===== src/rtl/window_sum_pkg.sv =====
// Shared definitions for the moving-sum block: output width helper and a
// generic {valid, data} handshake record.
package window_pkg;

  localparam int rv_max_width_lp = 64;

  typedef struct packed {
    logic                       valid;
    logic [rv_max_width_lp-1:0] data;
  } rv_word_t;

  // Wide enough to hold delay copies of the largest width-bit sample.
  function automatic int sum_width(input int width, input int delay);
    return width + $clog2(delay + 1);
  endfunction

endpackage


===== src/rtl/window_sum_rv_pipe_reg.sv =====
// Single-entry ready/valid register: accepts whenever empty or draining,
// holds data and valid stable while the consumer stalls.
module rv_pipe_reg #(
  parameter int width_p = 8
) (
  input  logic               clk_i,
  input  logic               reset_i,
  input  logic               valid_i,
  input  logic [width_p-1:0] data_i,
  output logic               ready_o,
  output logic               valid_o,
  output logic [width_p-1:0] data_o,
  input  logic               ready_i
);

  logic               valid_q, valid_d;
  logic [width_p-1:0] data_q, data_d;
  logic               load;

  assign ready_o = ~valid_q | ready_i;
  assign load    = valid_i & ready_o;

  always_comb begin
    valid_d = valid_q;
    data_d  = data_q;
    if (load) begin
      valid_d = 1'b1;
      data_d  = data_i;
    end else if (ready_i) begin
      valid_d = 1'b0;
    end
  end

  always_ff @(posedge clk_i) begin
    if (reset_i) begin
      valid_q <= 1'b0;
      data_q  <= '0;
    end else begin
      valid_q <= valid_d;
      data_q  <= data_d;
    end
  end

  assign valid_o = valid_q;
  assign data_o  = data_q;

endmodule


===== src/rtl/window_sum.sv =====
// Moving sum of the last delay_p samples from a (current, delayed) stream pair.
// One cycle from joined handshake to valid_o; both inputs stall while the output is held.
module window_sum
  import window_pkg::*;
#(
  parameter  int width_p      = 8,
  parameter  int delay_p      = 8,
  localparam int sum_width_lp = sum_width(width_p, delay_p)
) (
  input  logic                    clk_i,
  input  logic                    reset_i,
  input  logic [width_p-1:0]      cur_data_i,
  input  logic                    cur_valid_i,
  output logic                    cur_ready_o,
  input  logic [width_p-1:0]      dly_data_i,
  input  logic                    dly_valid_i,
  output logic                    dly_ready_o,
  output logic                    valid_o,
  input  logic                    ready_i,
  output logic [sum_width_lp-1:0] data_o
);

  localparam int cnt_width_lp = $clog2(delay_p + 1);
  localparam int pad_lp       = sum_width_lp - width_p;

  logic                    slot_free;
  logic                    fire;
  logic                    warm;
  logic [cnt_width_lp-1:0] cnt_q, cnt_d;
  logic [sum_width_lp-1:0] acc_q, acc_d;
  logic [sum_width_lp-1:0] cur_ext, dly_term;

  assign fire        = cur_valid_i & dly_valid_i & slot_free;
  assign cur_ready_o = slot_free & dly_valid_i;
  assign dly_ready_o = slot_free & cur_valid_i;

  // The delay line's first delay_p words are stale RAM, so they subtract nothing.
  assign warm     = (cnt_q == cnt_width_lp'(delay_p));
  assign cur_ext  = {{pad_lp{1'b0}}, cur_data_i};
  assign dly_term = warm ? {{pad_lp{1'b0}}, dly_data_i} : '0;

  always_comb begin
    cnt_d = cnt_q;
    acc_d = acc_q + cur_ext - dly_term;
    if (fire && !warm) begin
      cnt_d = cnt_q + 1'b1;
    end
  end

  always_ff @(posedge clk_i) begin
    if (reset_i) begin
      cnt_q <= '0;
      acc_q <= '0;
    end else if (fire) begin
      cnt_q <= cnt_d;
      acc_q <= acc_d;
    end
  end

  rv_pipe_reg #(
    .width_p (sum_width_lp)
  ) u_out (
    .clk_i   (clk_i),
    .reset_i (reset_i),
    .valid_i (cur_valid_i & dly_valid_i),
    .data_i  (acc_d),
    .ready_o (slot_free),
    .valid_o (valid_o),
    .data_o  (data_o),
    .ready_i (ready_i)
  );

endmodule


===== config.mk =====
export PLATFORM = asap7
export DESIGN_NAME = window_sum
export DESIGN_NICKNAME = d
export VERILOG_FILES = /design/src/rtl/window_sum_pkg.sv /design/src/rtl/window_sum_rv_pipe_reg.sv /design/src/rtl/window_sum.sv
export SDC_FILE = /design/constraint.sdc
export NUM_CORES = 1
export LEC_CHECK = 0
export BUFFER_PORTS_ARGS = -buffer_cell BUFx3_ASAP7_75t_R
export CORE_ASPECT_RATIO = 1.2
export CORE_MARGIN = 1
export CORE_UTILIZATION = 60
export CORNER = TC
export CTS_BUF_LIST = BUFx8_ASAP7_75t_R
export DETAILED_ROUTE_END_ITERATION = 10
export GPL_ROUTABILITY_DRIVEN = 0
export PLACE_DENSITY = 0.82
export SYNTH_ARGS = -nofsm -noshare
export SYNTH_HDL_FRONTEND = slang
export SYNTH_SLANG_ARGS = --single-unit
export TNS_END_PERCENT = 100

===== constraint.sdc =====
# times in ps, capacitances in fF
create_clock -name clk_i -period 820 [get_ports clk_i]
set_input_delay 123 -clock clk_i [delete_from_list [all_inputs] [get_ports clk_i]]
set_output_delay 123 -clock clk_i [all_outputs]
set_load 0.5 [all_outputs]

==> results.json, run 1 <==
{
  "syn_nets": 233,
  "cts_sinks": 17,
  "grt_use_m4_pct": 2.744,
  "die_y_um": 8.948,
  "synth_simple_gate_area_share_pct": 26.51,
  "path_max_fanout": 8,
  "syn-cell-area_um2": 24.14,
  "route.detailed.drc": 0,
  "p_int_w": 0.00006712,
  "crit_slowest_cell": "FAx1",
  "crit_buf_inv": 1,
  "async_reset_ff_share_pct": 0,
  "finalSetupViolations": 0,
  "layout_min_cycle_time_ps": 539.5,
  "timing.rr.end": "acc_q[9]$_SDFFE_PP0P_",
  "vias": 1795,
  "max_freq_mhz": 1854,
  "post_drt_wl_per_cell_um": 1.638,
  "hold_start": "acc_q[7]$_SDFFE_PP0P_",
  "drv_cap": 0,
  "synthXorXnorAreaFrac_pct": 11.47,
  "synth_seq_cells": 17,
  "synth.area.top_cells": "DFFHQNx1, NAND2x1, FAx1",
  "rsz0062_at_grt": "false",
  "synth_comb_area_leader": "simple AND/OR/NAND/NOR gates",
  "pre_cts_ws_ps": 274.6,
  "dieWidth_um": 7.790,
  "critical_path_depth": 11,
  "synthAdderAreaFrac_pct": 9.481,
  "powerDensity_nw_per_um2": 3619,
  "post-route-period-util_pct": 65.79,
  "crit_type": "flip-flop to flip-flop",
  "seq_power_share_pct": 29.3,
  "yosys_most_used_dff": "DFFHQNx1",
  "yosysMostFrequentCell": "INVx1",
  "hold_viol_final": 0,
  "status": "complete, no violations",
  "synth_compound_area_share_pct": 23.91,
  "ioPinCount": 36,
  "cts_tree": "done",
  "dr.pass1.iters": 2,
  "core-area_um2": 38.64,
  "leakage_nw": 23.73,
  "fin_ws_ps": 280.5,
  "port_buffers": 35,
  "vias_per_cell": 6.365,
  "reg2reg_from": "cnt_q[3]$_SDFFE_PP0P_",
  "synth_common_cells": "INVx1, NAND2x1, DFFHQNx1",
  "hpwl_um": 371.7,
  "grt_pass1_wl_um": 769,
  "whs_path_depth": 2,
  "crit_path_start_kind": "flip-flop",
  "slew_violations": 0,
  "hp-class": "flip-flop to flip-flop",
  "yosys.area.top_type_share_pct": 20.53,
  "yosysSeqAreaShare_pct": 20.53,
  "worst_ep_required_time_ps": 854,
  "cpPeakStageDelay_ps": 146,
  "drtIter0Drc": 17,
  "reg2reg_slack_ps": 281,
  "dieArea_um2": 69.70,
  "ys_types": 32,
  "comb_power_share_pct": 49.2,
  "ir_worst_vdd_v": 0.001966,
  "grt_max_degree": 18,
  "cts_buffer_depth": 2,
  "syn_to_final_growth_pct": 17.39,
  "cts_setup_buffers": 0,
  "num_antenna_cells": 0,
  "cts_root_buf": "BUFx8",
  "rows": 25,
  "syn_inst": 204,
  "track_usage_pct": 8.647,
  "ant_nets": 0,
  "end_kind": "flip-flop",
  "path_clk_slew_ps": 15,
  "busiest_layer": "M3",
  "htree_levels": 1,
  "cts_resized": 0,
  "initial_utilization_pct": 62.49,
  "insertion_delay_ps": 45,
  "reg2reg_depth": 11,
  "fin_skew_ps": 1.615,
  "crit_family": "simple AND/OR/NAND/NOR gates",
  "wirelength_um": 462,
  "m2_usage_pct": 16.10,
  "worst_slew_pin_slew_ps": 189.1,
  "arrival_ps": 574,
  "relSlewSlack_pct": 40.90,
  "layout-drive-gt1-share_pct": 40.95,
  "layout.nets": 262,
  "cts_hold_buf": 0,
  "yosys_warnings": 1,
  "cp_common_cell": "NAND2x1",
  "m3_usage_pct": 19.87,
  "totalNegativeSetupSlack_ps": 0,
  "first_global_vias": 1885,
  "clockPowerShare_pct": 21.4,
  "cts_buffers": 3,
  "switching_share_pct": 34.55,
  "gr-total-overflow": 0,
  "p_sw_w": 0.00003544,
  "synth_top_area_cell": "DFFHQNx1",
  "cp_cell_sequence": "INVx1, AND4x1, NAND2x1, FAx1, XOR2x1, NAND2x1, OR4x1, AO31x2, AND2x2, AND5x1, OR5x1",
  "hold_end": "acc_q[7]$_SDFFE_PP0P_",
  "avgSynthCellArea_um2": 0.1184
}
## logic make-up after synthesis
logic type / Yosys count
XOR/XNOR: 17
AND/OR/NAND/NOR: 70
buffers and inverters: 35
AO/OA/AOI/OAI: 52
flip-flops: 17
adder cells (fa/ha/maj): 13
## sequential cells by signal (all words and copies together), names as in the netlist
name           cells
u_out.valid_o      1
cnt_q              4
acc_q             12
## worst max path at each step
stage | from | to | slack (ps)
floorplan | cnt_q[3]$_SDFFE_PP0P_ | acc_q[9]$_SDFFE_PP0P_ | 337
global placement | cnt_q[3]$_SDFFE_PP0P_ | acc_q[9]$_SDFFE_PP0P_ | 287
detailed placement | cnt_q[3]$_SDFFE_PP0P_ | acc_q[9]$_SDFFE_PP0P_ | 275
CTS | cnt_q[3]$_SDFFE_PP0P_ | acc_q[9]$_SDFFE_PP0P_ | 279
global route | cnt_q[3]$_SDFFE_PP0P_ | acc_q[9]$_SDFFE_PP0P_ | 260
finish | cnt_q[3]$_SDFFE_PP0P_ | acc_q[9]$_SDFFE_PP0P_ | 281
## layer usage
metal	routed length, um	share of wire (%)
M2	155	34
M7	0	0
M6	0	0
M5	23	5.0
M4	40	8.7
M3	243	53
## power groups by stage
stage,clock [W],sequential [W],combinational (W)
CTS,0.0000220,0.0000302,0.0000506
finish,0.0000220,0.0000301,0.0000505
detailed placement,0,0.0000309,0.0000503
global route,0.0000227,0.0000303,0.0000527
floorplan,0,0.0000300,0.0000432
global placement,0,0.0000308,0.0000497
## worst register-to-register path, delay by kind of cell, from the launching register on
kind	cells	stage delay (ps)
compound gates	1	26
xor+xnor	1	53
fa+ha+maj	1	146
buf+inv	1	18
flops	1	61
simple gates	7	226
## metrics by stage
step	util (%)	total power (W)	hold slack, ps	instances	cell area, um2
floorplan	-	0.00007315	64.17	204	24.14
detailed placement	71.85	0.00008126	66.71	278	27.76
CTS	73.36	0.0001029	67.35	282	28.34
global route	73.36	0.0001057	70.51	282	28.34
finish	73.36	0.0001026	67.56	282	28.34
global placement	71.85	0.00008053	65.65	278	27.76
## cells in the final DEF (no fill, tap or decap), types with 3 or more instances in the layout
cell type	Yosys	routed
NOR2x1	7	7
MAJx2	5	5
INVx1	24	24
OR3x1	7	7
XOR2x2	6	6
OR2x2	6	6
DFFHQNx1	17	17
AND5x1	3	3
OR4x1	4	4
BUFx8	0	3
BUFx3	2	35
AOI21x1	3	3
AO21x1	15	15
XNOR2x2	8	8
OAI21x1	8	8
OA21x2	14	14
NAND2x1	21	21
AND3x1	9	9
FAx1	8	8
AND2x2	9	9
OA211x2	6	6
## cell type report
type	count	area, um2
clock buffer	3	0.5249
clock inverter	1	0.05832
fill	216	10.29
inverter	24	1.050
multi-input combinational	152	17.23
sequential	17	4.957
tap	50	1.458
timing repair buffer	35	3.062
(Power assumes the default switching activity.)
==> inputs of run 2 (changes only) <==
ABC_AREA = 1   (was unset)
CORE_UTILIZATION = 52   (was 60)
PLACE_DENSITY = 0.76   (was 0.82)
clock period = 465 ps   (was 820 ps; I/O delays follow)
==> run 2 against run 1 <==
Net effect: final area decreased by 0.82%; routed wire length is 16% lower; total power grew 74%; largest power group unchanged; combinational power increased by 77%; sequential cell count did not move; register-to-register slack lost 260 ps; hold slack got worse by 28 ps; core utilization down 6.6 points; clock power up 73%; global-route usage shrank 1.7 points.
==> results.json, run 2 <==
{
  "worst_ep_required_time_ps": 498,
  "p_sw_w": 0.00006296,
  "drtIter0Drc": 15,
  "async_reset_ff_share_pct": 0,
  "synth_common_cells": "INVx1, OA21x2, AO21x1, DFFHQNx1, NOR2x1",
  "track_usage_pct": 6.911,
  "leakage_nw": 23.31,
  "hpwl_um": 322.8,
  "syn-cell-area_um2": 22.89,
  "ys_types": 28,
  "avgSynthCellArea_um2": 0.1156,
  "cpPeakStageDelay_ps": 72,
  "rsz0062_at_grt": "false",
  "pre_cts_ws_ps": 11.38,
  "path_clk_slew_ps": 14,
  "arrival_ps": 479,
  "layout_min_cycle_time_ps": 445.9,
  "hp-class": "primary input to flip-flop",
  "die_y_um": 9.267,
  "yosysMostFrequentCell": "INVx1",
  "drv_cap": 0,
  "powerDensity_nw_per_um2": 6346,
  "ant_nets": 0,
  "clockPowerShare_pct": 21.3,
  "first_global_vias": 1671,
  "final_cell_mix": "BUFx3, INVx1, OA21x2",
  "yosys_warnings": 1,
  "insertion_delay_ps": 44,
  "slew_violations": 0,
  "core-area_um2": 42.08,
  "grt_max_degree": 17,
  "cts_buffer_depth": 2,
  "crit_type": "flip-flop to flip-flop",
  "fin_ws_ps": 19.14,
  "cp_cell_sequence": "NAND2x2, NOR2x2, NAND2x1, FAx1, NAND2x1, INVx1, OR2x2, OR3x1, NOR2x1, NOR2x1, OA21x2, XNOR2x2, OA21x2",
  "cts_buffers": 3,
  "power_w": 0.0001784,
  "synth_seq_cells": 17,
  "num_antenna_cells": 0,
  "relSlewSlack_pct": 56.32,
  "final_common_cell": "BUFx3",
  "synth.area.top_cells": "DFFHQNx1, OA21x2, AOI21x1",
  "dieArea_um2": 74.66,
  "switching_share_pct": 35.29,
  "max_freq_mhz": 2243,
  "wl_m3_um": 201,
  "regMostFlops": "acc_q",
  "synth_top_area_cell": "DFFHQNx1",
  "port_buffers": 35,
  "m2_length_um": 133,
  "finalSetupViolations": 0,
  "gr-total-overflow": 0,
  "holdWs_ps": 39.91,
  "post-route-period-util_pct": 95.88,
  "comb_power_share_pct": 50.0,
  "initial_utilization_pct": 54.40,
  "cts_hold_buf": 0,
  "dieWidth_um": 8.056,
  "syn_inst": 198,
  "post_drt_wl_per_cell_um": 1.346,
  "crit_path_start_kind": "flip-flop",
  "grt_pass1_wl_um": 676,
  "path_max_fanout": 8,
  "seq_power_share_pct": 28.7,
  "cts_sinks": 17,
  "ioPinCount": 36,
  "htree_levels": 1,
  "vias_per_cell": 5.747,
  "totalNegativeSetupSlack_ps": 0,
  "ir_worst_vdd_v": 0.001568,
  "dr.pass1.iters": 2,
  "worst_slew_pin_slew_ps": 139.8,
  "largest_reg_flops": 12,
  "syn_nets": 227,
  "fin_skew_ps": 1.556,
  "layout.nets": 267,
  "p_int_w": 0.0001154,
  "syn_to_final_growth_pct": 22.80,
  "yosys.area.top_type_share_pct": 21.66,
  "route.detailed.drc": 0,
  "yosys_most_used_dff": "DFFHQNx1",
  "layout-drive-gt1-share_pct": 41.35,
  "rows": 26,
  "cts_root_buf": "BUFx8",
  "cts_tree": "done",
  "m4_length_um": 29,
  "crit_slowest_cell": "DFFHQNx2",
  "vias": 1661,
  "wirelength_um": 389,
  "end_kind": "flip-flop",
  "status": "complete, no violations",
  "yosysSeqAreaShare_pct": 21.66,
  "hold_viol_final": 0
}
-- run 2: changes by cell type in the layout (fill, tap and decap cells not counted), moves of 6 or more --
cell     before  now
INVx1        24   37
NAND2x1      21   15
OR3x1         7    1
NOR2x1        7   16
AOI21x1       3   14
-- run 2: per-layer routing --
metal | global-route usage (%) | vias up | part of all wire, %
M1 | - | 679 | -
M2 | 13.29 | 879 | 34
M3 | 14.79 | 79 | 52
M4 | 1.639 | 24 | 7.5
M5 | 3.844 | 0 | 6.4
M6 | 0 | 0 | 0
M7 | 0 | - | 0
-- run 2: through the flow --
step | util [%] | instances | cell area [um2]
after floorplan | - | 198 | 22.89
after global placement | 65.18 | 284 | 27.43
after detailed placement | 65.18 | 284 | 27.43
after CTS | 66.56 | 288 | 28.01
after global routing | 66.81 | 289 | 28.11
final | 66.81 | 289 | 28.11
-- run 2: path summary, 6_finish.rpt --
path,end,cells after the start,slack (ps),from
max reg2reg,acc_q[8]$_SDFFE_PP0P_,13,19,cnt_q[1]$_SDFFE_PP0P_
min reg2reg,acc_q[7]$_SDFFE_PP0P_,2,69,acc_q[7]$_SDFFE_PP0P_
max,acc_q[8]$_SDFFE_PP0P_,13,19,cnt_q[1]$_SDFFE_PP0P_
min,cnt_q[1]$_SDFFE_PP0P_,2,40,reset_i
-- run 2: repair_timing --
item,in CTS,in global routing
setup buffers,0,1
endpoints found under the setup margin,0,1
gates resized for setup,0,1
-- run 2: logic make-up after synthesis --
kind of cell             share of synthesized area [%]
AO/OA/AOI/OAI                                    26.94
XOR/XNOR                                         9.936
adder cells (fa/ha/maj)                          7.707
buffers and inverters                            8.917
flip-flops                                       21.66
AND/OR/NAND/NOR                                  24.84
-- run 2: worst max-delay path: cells and delay by family (launching register included) --
family | cells | cell delay [ps]
xor+xnor | 1 | 29
buf+inv | 1 | 18
simple gates | 8 | 193
compound gates | 2 | 49
fa+ha+maj | 1 | 70
flops | 1 | 72
-- run 2: layout make-up --
cell class | count | area [um2]
clock buffers | 3 | 0.5249
inverters | 40 | 1.823
clock inverters | 1 | 0.05832
fillers | 259 | 13.97
repair buffers | 38 | 3.324
well taps | 52 | 1.516
flip-flops and latches | 17 | 4.972
multi-input cells | 138 | 15.89
-- run 2: power groups by stage --
stage	Combinational (W)	Clock, W	Sequential, W
4_1_cts	0.0000899	0.0000386	0.0000512
2_1_floorplan	0.0000743	0	0.0000522
3_5_place_dp	0.0000894	0	0.0000524
5_1_grt	0.0000938	0.0000398	0.0000514
6_report	0.0000893	0.0000380	0.0000512
3_3_place_gp	0.0000893	0	0.0000524
==> inputs of run 3 (changes only) <==
--- a/config.mk
+++ b/config.mk
@@ -16,4 +16,5 @@
 export GPL_ROUTABILITY_DRIVEN = 0
 export PLACE_DENSITY = 0.76
+export SETUP_SLACK_MARGIN = 10.0
 export SYNTH_ARGS = -nofsm -noshare
 export SYNTH_HDL_FRONTEND = slang
==> constraint.sdc (replaced) <==
# times in ps, capacitances in fF
create_clock -name clk_i -period 465 [get_ports clk_i]
set_input_delay 23.25 -clock clk_i [delete_from_list [all_inputs] [get_ports clk_i]]
set_output_delay 23.25 -clock clk_i [all_outputs]
set_load 0.5 [all_outputs]
==> run 3 against run 2 <==
Net effect: via count increased by 0.72%; critical endpoint unchanged; clock power increased by 1%; highest routed layer unchanged; non-clock buffer count increased by 5; sequential share of layout area decreased by 0.30 points; first-iteration DRC count increased by 6.7%; largest cell class unchanged; routed wire length increased by 3.6%.
==> results.json, run 3 (same netlist as run 2, synthesis figures left out) <==
{
  "status": "complete, no violations",
  "layout_min_cycle_time_ps": 437.1,
  "path_clk_slew_ps": 15,
  "drtIter0Drc": 16,
  "route.detailed.drc": 0,
  "ioPinCount": 36,
  "die_y_um": 9.267,
  "max_freq_mhz": 2288,
  "cts_root_buf": "BUFx8",
  "grt_max_degree": 17,
  "rows": 26,
  "layout.nets": 272,
  "initial_utilization_pct": 54.40,
  "htree_levels": 1,
  "crit_type": "flip-flop to flip-flop",
  "powerDensity_nw_per_um2": 6296,
  "dieWidth_um": 8.056,
  "core-area_um2": 42.08,
  "final_cell_mix": "BUFx3, INVx1, OA21x2",
  "dieArea_um2": 74.66,
  "rsz0062_at_grt": "false",
  "arrival_ps": 470,
  "insertion_delay_ps": 45,
  "syn_to_final_growth_pct": 24.90,
  "totalNegativeSetupSlack_ps": 0,
  "worst_slew_pin_slew_ps": 137.3,
  "worst_ep_required_time_ps": 498,
  "dp_cells": 284,
  "slew_violations": 0,
  "post-route-period-util_pct": 93.99,
  "ant_nets": 0,
  "cts_sinks": 17,
  "cts_tree": "done",
  "finalNonFillerCells": 294,
  "ir_worst_vdd_v": 0.001588,
  "path_max_fanout": 7,
  "end_kind": "flip-flop",
  "leakage_nw": 24.10,
  "regMostFlops": "acc_q",
  "port_buffers": 35,
  "track_usage_pct": 6.921,
  "first_global_vias": 1674,
  "reg2reg_slack_ps": 28,
  "wl_m3_um": 207,
  "layout-drive-gt1-share_pct": 42.98,
  "hp-class": "primary input to flip-flop",
  "hpwl_um": 322.8,
  "hold_viol_final": 0,
  "num_antenna_cells": 0,
  "gr-total-overflow": 0,
  "largest_reg_flops": 12,
  "final_common_cell": "BUFx3",
  "cts_buffers": 3,
  "relSlewSlack_pct": 57.10,
  "cts_buffer_depth": 2,
  "wirelength_um": 403,
  "finalSetupViolations": 0,
  "vias": 1673,
  "post_drt_wl_per_cell_um": 1.371,
  "grt_pass1_wl_um": 677,
  "m2_length_um": 141,
  "crit_path_start_kind": "flip-flop",
  "m4_length_um": 28,
  "vias_per_cell": 5.690,
  "fin_skew_ps": 1.558,
  "drv_cap": 0,
  "dr.pass1.iters": 2
}
-- run 3: worst paths after layout --
check,start,to,cells after the start
worst max register to register,cnt_q[3]$_SDFFE_PP0P_,acc_q[8]$_SDFFE_PP0P_,14
worst min-delay path,reset_i,cnt_q[1]$_SDFFE_PP0P_,3
worst min register to register,acc_q[7]$_SDFFE_PP0P_,acc_q[7]$_SDFFE_PP0P_,2
worst max-delay path,cnt_q[3]$_SDFFE_PP0P_,acc_q[8]$_SDFFE_PP0P_,14
-- run 3: metal layers --
layer | up-vias | share of wire (%) | track usage (%)
M1 | 689 | - | -
M2 | 884 | 35 | 13.34
M3 | 75 | 51 | 14.79
M4 | 25 | 6.9 | 1.639
M5 | 0 | 6.5 | 3.844
M6 | 0 | 0 | 0
M7 | - | 0 | 0
-- run 3: area by class of cell --
| class | instances | area, um2 |
|---|---|---|
| flip-flops and latches | 17 | 4.972 |
| clock inverters | 1 | 0.05832 |
| multi-input cells | 138 | 15.95 |
| clock buffers | 3 | 0.5249 |
| fillers | 254 | 13.49 |
| inverters | 40 | 1.823 |
| repair buffers | 43 | 3.747 |
| well taps | 52 | 1.516 |
-- run 3: worst max-delay path, cell delays in order, from the launching register on --
cell      delay, ps
DFFHQNx1         64
INVx4            13
NAND2x2          13
NOR2x2           25
NAND2x2          22
FAx1             68
NAND2x1          31
INVx1            17
OR2x2            28
OR3x1            34
NOR2x1           15
NOR2x1           16
OA21x2           28
XNOR2x2          29
OA21x2           20
-- run 3: report_power, final --
group	total (W)	switching [W]	internal (W)
Clock	0.0000385	0.0000160	0.0000225
Sequential	0.0000511	0.00000294	0.0000482
Combinational	0.0000904	0.0000448	0.0000455
Total	0.000180	0.0000638	0.000116
-- run 3: per-stage QoR --
| stage | util [%] | setup slack [ps] | total power [W] | hold slack [ps] | area (um2) |
|---|---|---|---|---|---|
| after floorplan | - | 28.81 | 0.0001266 | 18.94 | 22.89 |
| after global placement | 65.18 | 18.50 | 0.0001417 | 42.93 | 27.43 |
| after detailed placement | 65.18 | 11.38 | 0.0001418 | 42.38 | 27.43 |
| after CTS | 66.74 | 14.18 | 0.0001797 | 8.859 | 28.08 |
| after global routing | 67.95 | 12.11 | 0.0001862 | 9.453 | 28.59 |
| final | 67.95 | 27.93 | 0.0001800 | 8.392 | 28.59 |
-- run 3: what timing repair did --
action | in CTS | in global routing
gates resized for setup | 0 | 2
endpoints found under the setup margin | 0 | 2
setup buffers | 0 | 5
hold endpoints to repair | 1 | 0
hold buffers | 1 | 0
